### config.mk
export PLATFORM = ihp-sg13g2
export DESIGN_NAME = coin_button_conditioner
export DESIGN_NICKNAME = d
export VERILOG_FILES = /design/src/rtl/coin_button_conditioner.sv
export SDC_FILE = /design/constraint.sdc
export NUM_CORES = 1
export LEC_CHECK = 0
export ABC_CLOCK_PERIOD_IN_PS = 1600
export BUFFER_PORTS_ARGS = -buffer_cell sg13g2_buf_4
export CAP_MARGIN = 20
export CORE_MARGIN = 25
export CORE_UTILIZATION = 52
export CTS_CLUSTER_SIZE = 7
export DETAILED_ROUTE_END_ITERATION = 12
export PLACE_DENSITY = 0.71
export SETUP_SLACK_MARGIN = 0.02
export SLEW_MARGIN = 20
export SYNTH_ARGS = -nofsm -noshare
export SYNTH_HDL_FRONTEND = slang
export SYNTH_SLANG_ARGS = --single-unit
### constraint.sdc
create_clock -name clk -period 1.6 [get_ports clk]
set_clock_uncertainty 0.2 [all_clocks]
set_input_delay 0.08 -clock clk [delete_from_list [all_inputs] [get_ports clk]]
set_output_delay 0.08 -clock clk [all_outputs]
set_load 0.005 [all_outputs]
### src/rtl/coin_button_conditioner.sv
// coin_button_conditioner: synchronise, debounce and edge-detect the coin/Enter buttons into arbitrated one-cycle pulses
module coin_button_conditioner #(
    parameter int DB_CYCLES = 1000000,
    parameter int CNT_W     = 20
) (
    input  logic clk,
    input  logic rst,
    input  logic btn_r1_raw,
    input  logic btn_r2_raw,
    input  logic btn_enter_raw,
    output logic R1,
    output logic R2,
    output logic Enter,
    output logic coin_conflict
);
    localparam logic [CNT_W-1:0] CNT_MAX = CNT_W'(DB_CYCLES - 1);
    logic [2:0]       s1_q, s2_q, db_q, db_dly_q, db_d, rise;
    logic [CNT_W-1:0] cnt_q [3];
    logic [CNT_W-1:0] cnt_d [3];
    logic             pend_q, coin, want_enter;

    always_comb begin
        for (int i = 0; i < 3; i++) begin
            db_d[i]  = (s2_q[i] != db_q[i] && cnt_q[i] == CNT_MAX) ? s2_q[i] : db_q[i];
            cnt_d[i] = (s2_q[i] == db_q[i] || cnt_q[i] == CNT_MAX) ? '0 : cnt_q[i] + 1'b1;
        end
    end

    assign rise       = db_q & ~db_dly_q;
    assign coin       = rise[0] | rise[1];
    // A coin in the same cycle as Enter is credited first; Enter waits one cycle.
    assign want_enter = rise[2] | pend_q;

    always_ff @(posedge clk) begin
        if (rst) begin
            s1_q          <= '0;
            s2_q          <= '0;
            db_q          <= '0;
            db_dly_q      <= '0;
            cnt_q         <= '{default: '0};
            pend_q        <= 1'b0;
            R1            <= 1'b0;
            R2            <= 1'b0;
            Enter         <= 1'b0;
            coin_conflict <= 1'b0;
        end else begin
            s1_q          <= {btn_enter_raw, btn_r2_raw, btn_r1_raw};
            s2_q          <= s1_q;
            db_q          <= db_d;
            db_dly_q      <= db_q;
            cnt_q         <= cnt_d;
            pend_q        <= want_enter & coin;
            R1            <= rise[0] & ~rise[1];
            R2            <= rise[1] & ~rise[0];
            Enter         <= want_enter & ~coin;
            coin_conflict <= rise[0] & rise[1];
        end
    end
endmodule
==> flow_summary_export.csv, run 1 <==
group,metric,value,unit
die,io_pins,9,
clock_tree,cts_root_buffer,"buf_4",
critical_path,slowest_stage,"dfrbpq_1",
logic_synthesis,yosysWarnings,1,
pwr,power_leakage,309.7,nW
pwr,swShare,0.1307,
timing,drv_slew,0,
place,place_ws,0.1006,ns
die,dieArea,26120,um^2
pwr,seqPwrFrac,0.670,
logic_synthesis,synthCells,348,
pwr,ir_worst_vdd,0.006154,V
logic_synthesis,synth_flop_cell,"dfrbpq_1",
finish,nets,466,
die,taps,0,
pwr,powerDensity,505.8,nW/um^2
timing,worst_slew_pin_slew,0.2002,ns
timing,drv_fanout,1,
finish,synthToLayoutAreaGrowth,19.07,%
place,dp.final_hpwl,5766,um
critical_path,critPathMaxStageDelay,0.22,ns
critical_path,startpoint_type,"flip-flop",
logic_synthesis,synth_area,6479,um^2
status,violations,"max-fanout violations",
detailed_routing,routed_via_density,5.193,
place,routabilityCongestion,0.4736,
pwr,p_int,3.392,mW
finish,fin_cells,462,
min_path,hp-class,"flip-flop to flip-flop",
critical_path,endpoint_kind,"flip-flop",
pwr,clockPowerShare,0.315,
grt,grt_pass1_vias,2501,
logic_synthesis,synth.distinct_cells,26,
clock_tree,clockBufferDepth,2,
critical_path,path_buf_inv,2,
die,die_x,161.6,um
critical_path,crit_type,"flip-flop to flip-flop",
finish,antennaDiodeCount,0,
clock_tree,clock_latency,0.33,ns
clock_tree,ctsHtreeMaxLevel,4,
critical_path,crit_chain,"nand4_1 -> buf_2 -> nor3_1 -> buf_1 -> nand3_1 -> or3_1 -> a21oi_1",
grt,grt_pass1_wl,13490,um
logic_synthesis,synth_seq_area_share,0.5822,
place,dp.cells,435,
detailed_routing,final_antenna_net_count,0,
grt,grt_usage,0.04479,
detailed_routing,first_iter_violations,135,
grt,antenna_found_initial,0,
critical_path,cp_max_fo,5,
pwr,power_switching,0.5100,mW
logic_synthesis,avgSynthCellArea,18.62,um^2
timing,fin_ws,0.1332,ns
timing,finalSetupViolCount,0,
logic_synthesis,ys_ff_latch,77,
clock_tree,cts_tree,"done",
die,core_area,12150,um^2
pwr,combPwrFrac,0.015,
timing,fin_crit_sh,0.9168,
detailed_routing,drc_errors,0,
clock_tree,cts.reportedPaths.clkPinSlew,0.03,ns
critical_path,worstPathArrival,1.48,ns
die,start_util,0.5331,
critical_path,cp_top_family,"simple AND/OR/NAND/NOR gates",
clock_tree,clock-sinks,77,
detailed_routing,routed_wl,7735,um
die,rows,29,
place,numPortBuffers,8,
clock_tree,numCtsBuffers,17,
timing,rsz0062_at_grt,"no",
status,status,"finished with violations",
grt,grt_overflow,0,
timing,relSlewSlack,0.9202,
detailed_routing,dr.pass1.iters,4,
timing,hold_viol_final,0,
finish,drive_gt1_frac,0.08009,
timing,layout_min_cycle_time,1.467,ns
flow_run,maxCapViolations,0,
detailed_routing,vias,2399,
grt,grt_max_degree,17,
timing,setup_tns,0,ns
die,fp.dieH,161.6,um
critical_path,crit_required,1.61,ns
detailed_routing,wl_per_cell,16.74,um
timing,timing.fmax,0.6818,GHz
## power groups by stage
stage | clock network (mW) | registers (mW) | logic [mW]
after detailed placement | 0 | 2.64 | 0.0466
after global routing | 1.34 | 2.61 | 0.0669
after global placement | 0 | 2.64 | 0.0461
after CTS | 1.26 | 2.61 | 0.0556
after floorplan | 0 | 2.64 | 0.0351
final | 1.23 | 2.62 | 0.0579
## per-stage QoR
step | cell area, um^2 | power [mW] | util | hold WS (ns)
floorplan | 7031 | 2.676 | - | -0.02987
global placement | 7183 | 2.688 | 0.5910 | 0.03366
detailed placement | 7183 | 2.688 | 0.5910 | 0.03610
CTS | 7689 | 3.935 | 0.6326 | 0.05730
global route | 7715 | 4.021 | 0.6347 | 0.05894
finish | 7715 | 3.902 | 0.6347 | 0.06778
## cells in the final DEF (no fill, tap or decap), drive strengths merged, types with 6 or more instances in the layout
cell type,netlist,layout
xnor2,22,22
and3,6,6
nand2,23,23
nand4,14,14
dfrbpq,77,77
nor4,8,8
nand3,20,20
nor3,9,9
xor2,36,36
and2,9,9
tiehi,1,77
and4,7,7
nor2b,16,16
nor2,62,62
dlygate4sd3,0,6
buf,11,40
inv,10,13
## synth_stat cells (9+ instances only)
master | count | share of area
and2_1 | 9 | 0.013
nor2b_1 | 16 | 0.022
dfrbpq_1 | 77 | 0.58
nor2_1 | 60 | 0.067
xor2_1 | 36 | 0.081
inv_1 | 10 | 0.0084
nand3_1 | 20 | 0.028
nand2_1 | 23 | 0.026
xnor2_1 | 22 | 0.049
nand4_1 | 14 | 0.024
nor3_1 | 9 | 0.013
## per-layer routing
layer | part of all wire | track usage | wire length, um | vias to the layer above
Metal5 | 0 | 0 | 0 | -
Metal2 | 0.56 | 0.1133 | 4302 | 1014
Metal4 | 0.010 | 0 | 81 | 0
Metal1 | - | - | - | 1368
Metal3 | 0.43 | 0.07063 | 3351 | 17
## logic make-up (layout without fill, tap and decap cells)
family / after synthesis / count (layout) / synth area share
AO/OA/AOI/OAI: 8 / 8 / 0.01176
XOR/XNOR: 58 / 58 / 0.1299
buffers and inverters: 21 / 59 / 0.02240
flip-flops: 77 / 77 / 0.5822
multiplexers: 1 / 1 / 0.002800
other: 1 / 77 / 0.001120
AND/OR/NAND/NOR: 182 / 182 / 0.2498
## flip-flops by register name, indices dropped and copies added (netlist names)
register       flops
R2                 1
db_dly_q           3
cnt_q             60
s1_q               3
R1                 1
db_q               3
pend_q             1
Enter              1
s2_q               3
coin_conflict      1
## worst reg2reg max path, delay by kind of cell (launching register included)
family          cells  stage delay, ns
compound gates      1            0.07
buf+inv             2            0.26
flops               1            0.22
simple gates        4            0.58
## cell type report
type / count / area (um^2)
Clock inverter: 3 / 16.33
Timing Repair Buffer: 29 / 350.2
Tie cell: 77 / 558.8
Clock buffer: 17 / 391.9
Sequential cell: 77 / 3772
Fill cell: 611 / 4440
Inverter: 10 / 54.43
Multi-Input combinational cell: 249 / 2571
## timing repair
item	4_1_cts	5_1_grt
gates resized for setup	0	2
hold buffers	6	0
setup endpoints to repair	0	29
hold endpoints to repair	28	0
setup buffers	0	1
## path summary, 6_finish.rpt
kind	startpoint	slack (ns)	end	depth (start not counted)
min reg2reg	s1_q[0]	0.07	s2_q[0]	1
max	cnt_q[40]	0.13	cnt_q[58]	7
max reg2reg	cnt_q[40]	0.13	cnt_q[58]	7
min	s1_q[0]	0.07	s2_q[0]	1
(Power assumes the default switching activity.)
==> run 2: changes to the inputs <==
Settings changed: ABC_AREA set to 1, PLACE_DENSITY 0.71 to 0.72.
==> flow_summary_export.csv, run 2 <==
group,metric,value,unit
status,status,"finished with violations",
status,violations,"max-fanout violations, negative setup slack",
critical_path,crit_required,1.62,ns
detailed_routing,wl_metal2,5180,um
die,fp.dieH,159.7,um
finish,final_common_cell,"tiehi",
grt,metal3_usage,0.07735,
grt,grt_busiest_layer,"Metal2",
finish,nets,564,
detailed_routing,wl_per_cell,15.78,um
place,place_ws,-0.1077,ns
detailed_routing,routed_wl,9010,um
critical_path,r2r-end,"cnt_q[19]",
logic_synthesis,synth.top_cell.area_share,0.6031,
min_path,hp-class,"flip-flop to flip-flop",
grt,grt_usage,0.05068,
logic_synthesis,yosysWarnings,1,
timing,finalSetupViolCount,15,
timing,worst_slew_pin_slew,0.1909,ns
finish,fin_cells,571,
critical_path,r2r_slack,-0.11,ns
finish,largest_reg_flops,60,
pwr,power.total,4.030,mW
pwr,power_leakage,243.7,nW
logic_synthesis,synth_most_common_cell,"dfrbpq_1",
logic_synthesis,avgSynthCellArea,16.55,um^2
timing,rsz0062_at_grt,"yes",
detailed_routing,drc_errors,0,
detailed_routing,wl_metal4,153,um
timing,holdWs,0.06309,ns
finish,final_cell_area,8319,um^2
detailed_routing,routed_via_density,4.935,
detailed_routing,vias,2818,
timing,fin_crit_sh,1.070,
grt,metal2_usage,0.1314,
logic_synthesis,ys_ff_latch,77,
critical_path,worstRegToRegCells,12,
place,place_area,7314,um^2
critical_path,crit_type,"flip-flop to flip-flop",
logic_synthesis,synth_compound_area_frac,0.02611,
detailed_routing,dr.pass1.iters,4,
place,numPortBuffers,8,
die,taps,0,
timing,layout_min_cycle_time,1.712,ns
place,dp.final_hpwl,6213,um
finish,layout_common_cells,"tiehi (77), dfrbpq_1 (71), buf_1 (71)",
logic_synthesis,synth_seq_area_share,0.6031,
finish,top_register,"cnt_q",
grt,grt_max_degree,17,
logic_synthesis,synthXorXnorAreaFrac,0,
clock_tree,ctsHtreeMaxLevel,4,
finish,antennaDiodeCount,0,
timing,drv_slew,0,
detailed_routing,final_antenna_net_count,0,
logic_synthesis,yosys-top-cells-count,"dfrbpq_1 (77), nor2_1 (72), inv_1 (60), nor3_1 (53), nand2_1 (21)",
logic_synthesis,synthCells,378,
critical_path,startpoint,"cnt_q[0]",
detailed_routing,first_iter_violations,125,
timing,hold_viol_final,0,
clock_tree,clockBufferDepth,2,
grt,antenna_found_initial,0,
clock_tree,clock-sinks,77,
finish,synthToLayoutAreaGrowth,33.01,%
die,core_area,11530,um^2
logic_synthesis,yosys.area.top_type,"dfrbpq_1",
logic_synthesis,synth_flop_cell,"dfrbpq_1",
logic_synthesis,synth_area,6254,um^2
grt,grtUsagemetal4,0,
timing,setup_tns,-0.9773,ns
finish,drive_gt1_frac,0.1874,
clock_tree,clock_latency,0.33,ns
logic_synthesis,synth_comb_area_leader,"simple AND/OR/NAND/NOR gates",
detailed_routing,wl_metal3,3675,um
die,io_pins,9,
place,routabilityCongestion,0.4778,
timing,timing.fmax,0.5841,GHz
critical_path,crit_end,"cnt_q[19]",
grt,grt_overflow,0,
critical_path,cp_max_fo,3,
critical_path,startpoint_type,"flip-flop",
pwr,powerDensity,484.4,nW/um^2
die,start_util,0.5423,
logic_synthesis,synth.distinct_cells,22,
logic_synthesis,synthSimpleGateAreaFrac,0.3127,
timing,fin_ws,-0.1119,ns
pwr,ir_worst_vdd,0.004705,V
clock_tree,cts_root_buffer,"buf_4",
logic_synthesis,synth_mux_area_frac,0,
grt,grt_pass1_vias,2818,
finish,fill_cells,527,
clock_tree,numCtsBuffers,17,
die,die_x,159.7,um
finish,final_util,0.7214,
flow_run,maxCapViolations,0,
die,rows,28,
clock_tree,cts.reportedPaths.clkPinSlew,0.03,ns
logic_synthesis,synth_area_leaders,"dfrbpq_1 (60%), nor2_1 (8.4%), nor3_1 (7.7%)",
place,dp.cells,513,
critical_path,worstPathArrival,1.73,ns
critical_path,endpoint_kind,"flip-flop",
timing,relSlewSlack,0.9238,
clock_tree,cts_tree,"done",
critical_path,reg2reg_from,"cnt_q[0]",
timing,drv_fanout,1,
grt,grt_pass1_wl,15260,um
die,dieArea,25490,um^2
run 2: critical path: stages (launching register included):
cell,delay [ns]
dfrbpq_2,0.19
nand2_2,0.06
nor3_2,0.11
nand4_1,0.16
nor3_2,0.13
nand3_1,0.09
buf_4,0.10
nor3_2,0.08
nand3_1,0.15
nor3_2,0.14
nand3_1,0.10
nand2_1,0.05
nor2b_1,0.03
run 2: layout make-up:
| type | count | area (um^2) | area share |
|---|---|---|---|
| Sequential cell | 77 | 3783 | 0.4547 |
| Multi-Input combinational cell | 236 | 2284 | 0.2746 |
| Timing Repair Buffer | 90 | 863.7 | 0.1038 |
| Tie cell | 77 | 558.8 | 0.06718 |
| Clock buffer | 28 | 471.7 | 0.05671 |
| Inverter | 60 | 341.1 | 0.04100 |
| Clock inverter | 3 | 16.33 | 0.001963 |
run 2: logic make-up after synthesis:
group	after synthesis
AOI/OAI and AO/OA	18
buffers and inverters	64
DFF	77
other	1
and+or+nand+nor	218
run 2: what timing repair did:
item                                    CTS  global route
pin swaps                                10            17
resized for setup                        13            45
endpoints found under the hold margin    17             0
endpoints found under the setup margin   15            60
setup buffers                            18            21
hold buffers                              6             0
run 2: where the power goes:
part | total [mW] | internal [mW] | switching (mW)
Sequential | 2.62 | 2.61 | 0.00261
Combinational | 0.0637 | 0.0240 | 0.0396
Clock | 1.35 | 0.836 | 0.516
run 2: worst min-delay path by stage:
| stage | startpoint | to | depth (start not counted) |
|---|---|---|---|
| after floorplan | rst | R2 | 1 |
| after global placement | btn_r1_raw | s1_q[0] | 2 |
| after detailed placement | btn_r1_raw | s1_q[0] | 2 |
| after CTS | rst | db_dly_q[2] | 3 |
| after global routing | btn_enter_raw | s1_q[2] | 3 |
| final | s1_q[1] | s2_q[1] | 1 |
run 2: routing by layer:
metal   vias up  share of wire
Metal1     1581              -
Metal2     1192           0.57
Metal3       45           0.41
Metal4        0          0.017
Metal5        -              0
==> run 3: changes to the inputs <==
Settings changed: CORE_ASPECT_RATIO set to 1.25.
==> flow_summary_export.csv, run 3 (synthesis gave the netlist of run 2 again) <==
group,metric,value,unit
critical_path,crit_type,"flip-flop to flip-flop",
die,die_x,148.1,um
die,dieArea,25560,um^2
finish,regArea,3783,um^2
min_path,holdPathStages,1,
clock_tree,cts_root_buffer,"buf_4",
critical_path,r2r_slack,-0.10,ns
die,core_area,11790,um^2
critical_path,crit_required,1.61,ns
detailed_routing,vias,2911,
pwr,swShare,0.1379,
finish,final_util,0.7326,
die,rows,32,
clock_tree,cts_tree,"done",
finish,final_cell_area,8635,um^2
timing,drv_slew,0,
timing,relSlewSlack,0.9267,
timing,setup_tns,-0.7367,ns
detailed_routing,first_iter_violations,185,
critical_path,worstPathArrival,1.71,ns
grt,metal2_usage,0.1679,
timing,finalSetupViolCount,13,
grt,antenna_found_initial,0,
critical_path,cp_max_fo,4,
flow_run,maxCapViolations,0,
die,fp.dieH,172.6,um
timing,timing.fmax,0.5873,GHz
critical_path,worstRegToRegCells,12,
finish,layout_common_cells,"buf_1 (96), tiehi (77), dfrbpq_1 (71)",
pwr,ir_worst_vdd,0.003275,V
pwr,power_leakage,244.2,nW
timing,drv_fanout,1,
critical_path,critPathMaxStageDelay,0.19,ns
critical_path,path_buf_inv,1,
detailed_routing,wl_per_cell,16.42,um
detailed_routing,wl_metal2,6271,um
pwr,clockPowerShare,0.335,
critical_path,worst-path-stages,12,
clock_tree,ctsHtreeMaxLevel,4,
clock_tree,numCtsBuffers,17,
grt,grt_pass1_wl,16530,um
critical_path,crit_top_cell,"nor3_2",
detailed_routing,routed_via_density,4.836,
critical_path,startpoint_type,"flip-flop",
critical_path,cp_top_family,"simple AND/OR/NAND/NOR gates",
finish,multi_input_comb_area,2310,um^2
detailed_routing,dr.pass1.iters,4,
min_path,hp-class,"flip-flop to flip-flop",
pwr,power.total,4.041,mW
grt,grt_busiest_layer,"Metal2",
timing,worst_slew_pin_slew,0.1838,ns
pwr,seqPwrFrac,0.647,
die,io_pins,9,
place,numPortBuffers,8,
finish,antennaDiodeCount,0,
grt,grt_overflow,0,
timing,fin_ws,-0.1027,ns
die,start_util,0.5306,
place,dp.final_hpwl,6119,um
critical_path,slowest_stage,"dfrbpq_2",
pwr,p_int,3.483,mW
detailed_routing,routed_wl,9886,um
clock_tree,cts.reportedPaths.clkPinSlew,0.03,ns
grt,grt_max_degree,17,
finish,largest_reg_flops,60,
detailed_routing,wl_metal3,3389,um
grt,grt_usage,0.05696,
place,routabilityCongestion,0.4721,
place,place_area,7294,um^2
pwr,power_switching,0.5574,mW
finish,nets,594,
pwr,combPwrFrac,0.017,
status,status,"finished with violations",
status,violations,"max-fanout violations, negative setup slack",
finish,drive_gt1_frac,0.2110,
grt,grt_pass1_vias,2896,
detailed_routing,wl_metal4,225,um
clock_tree,clockBufferDepth,2,
timing,rsz0062_at_grt,"yes",
timing,fin_crit_sh,1.064,
clock_tree,clock-sinks,77,
finish,final_common_cell,"buf_1",
pwr,powerDensity,468.0,nW/um^2
grt,grtUsagemetal4,0,
finish,fill_cells,540,
die,taps,0,
timing,hold_viol_final,0,
timing,layout_min_cycle_time,1.703,ns
grt,metal3_usage,0.07246,
critical_path,endpoint_kind,"flip-flop",
finish,synthToLayoutAreaGrowth,38.06,%
detailed_routing,final_antenna_net_count,0,
critical_path,crit_chain,"nand2_2 -> nor3_2 -> nand4_1 -> nor3_2 -> nand3_1 -> nor3_2 -> nand3_1 -> buf_4 -> nor3_2 -> nand2_2 -> nand2b_2 -> nor2b_2",
detailed_routing,drc_errors,0,
clock_tree,clock_latency,0.33,ns
finish,top_register,"cnt_q",
==> run 3: worst reg2reg max path, stage delays in order (launching register included) <==
cell and delay (ns):
dfrbpq_2 0.19, nand2_2 0.06, nor3_2 0.09, nand4_1 0.15, nor3_2 0.11, nand3_1 0.12, nor3_2 0.11, nand3_1 0.11
buf_4 0.10, nor3_2 0.14, nand2_2 0.09, nand2b_2 0.04, nor2b_2 0.09
==> run 3: area by class of cell <==
| class | instances | area share |
|---|---|---|
| inverter | 60 | 0.04140 |
| sequential | 77 | 0.4381 |
| clock buffer | 29 | 0.05547 |
| tie | 77 | 0.06472 |
| timing repair buffer | 120 | 0.1309 |
| clock inverter | 3 | 0.001891 |
| multi-input combinational | 236 | 0.2675 |
==> run 3: path summary, 6_finish.rpt <==
kind                                 from   endpoint
worst max-delay path            cnt_q[21]  cnt_q[39]
worst min-delay path              s1_q[2]    s2_q[2]
worst max register to register  cnt_q[21]  cnt_q[39]
worst min register to register    s1_q[2]    s2_q[2]
==> run 3: power by group through the flow <==
stage,Combinational (mW),Clock (mW),Sequential [mW]
2_1_floorplan,0.0326,0,2.64
3_3_place_gp,0.0456,0,2.64
3_5_place_dp,0.0462,0,2.64
4_1_cts,0.0561,1.39,2.61
5_1_grt,0.0794,1.47,2.61
6_report,0.0705,1.36,2.62
==> run 3: stage by stage <==
step	std cells	hold slack, ns	worst slack, ns
2_1_floorplan	454	-0.06128	-0.1455
3_3_place_gp	510	0.03527	-0.07179
3_5_place_dp	510	0.03548	-0.1040
4_1_cts	605	0.06018	-0.07925
5_1_grt	602	0.06531	-0.2278
6_report	602	0.06034	-0.1027
==> run 3: per-layer routing <==
layer / vias to the layer above / share of wire
Metal1: 1644 / -
Metal2: 1222 / 0.63
Metal3: 45 / 0.34
Metal4: 0 / 0.023
Metal5: - / 0
==> run 3: timing repair <==
action,in CTS,in global routing
pin swaps,17,15
hold endpoints to repair,17,0
setup buffers,63,24
hold buffers,6,0
setup endpoints to repair,44,60
resized for setup,29,53
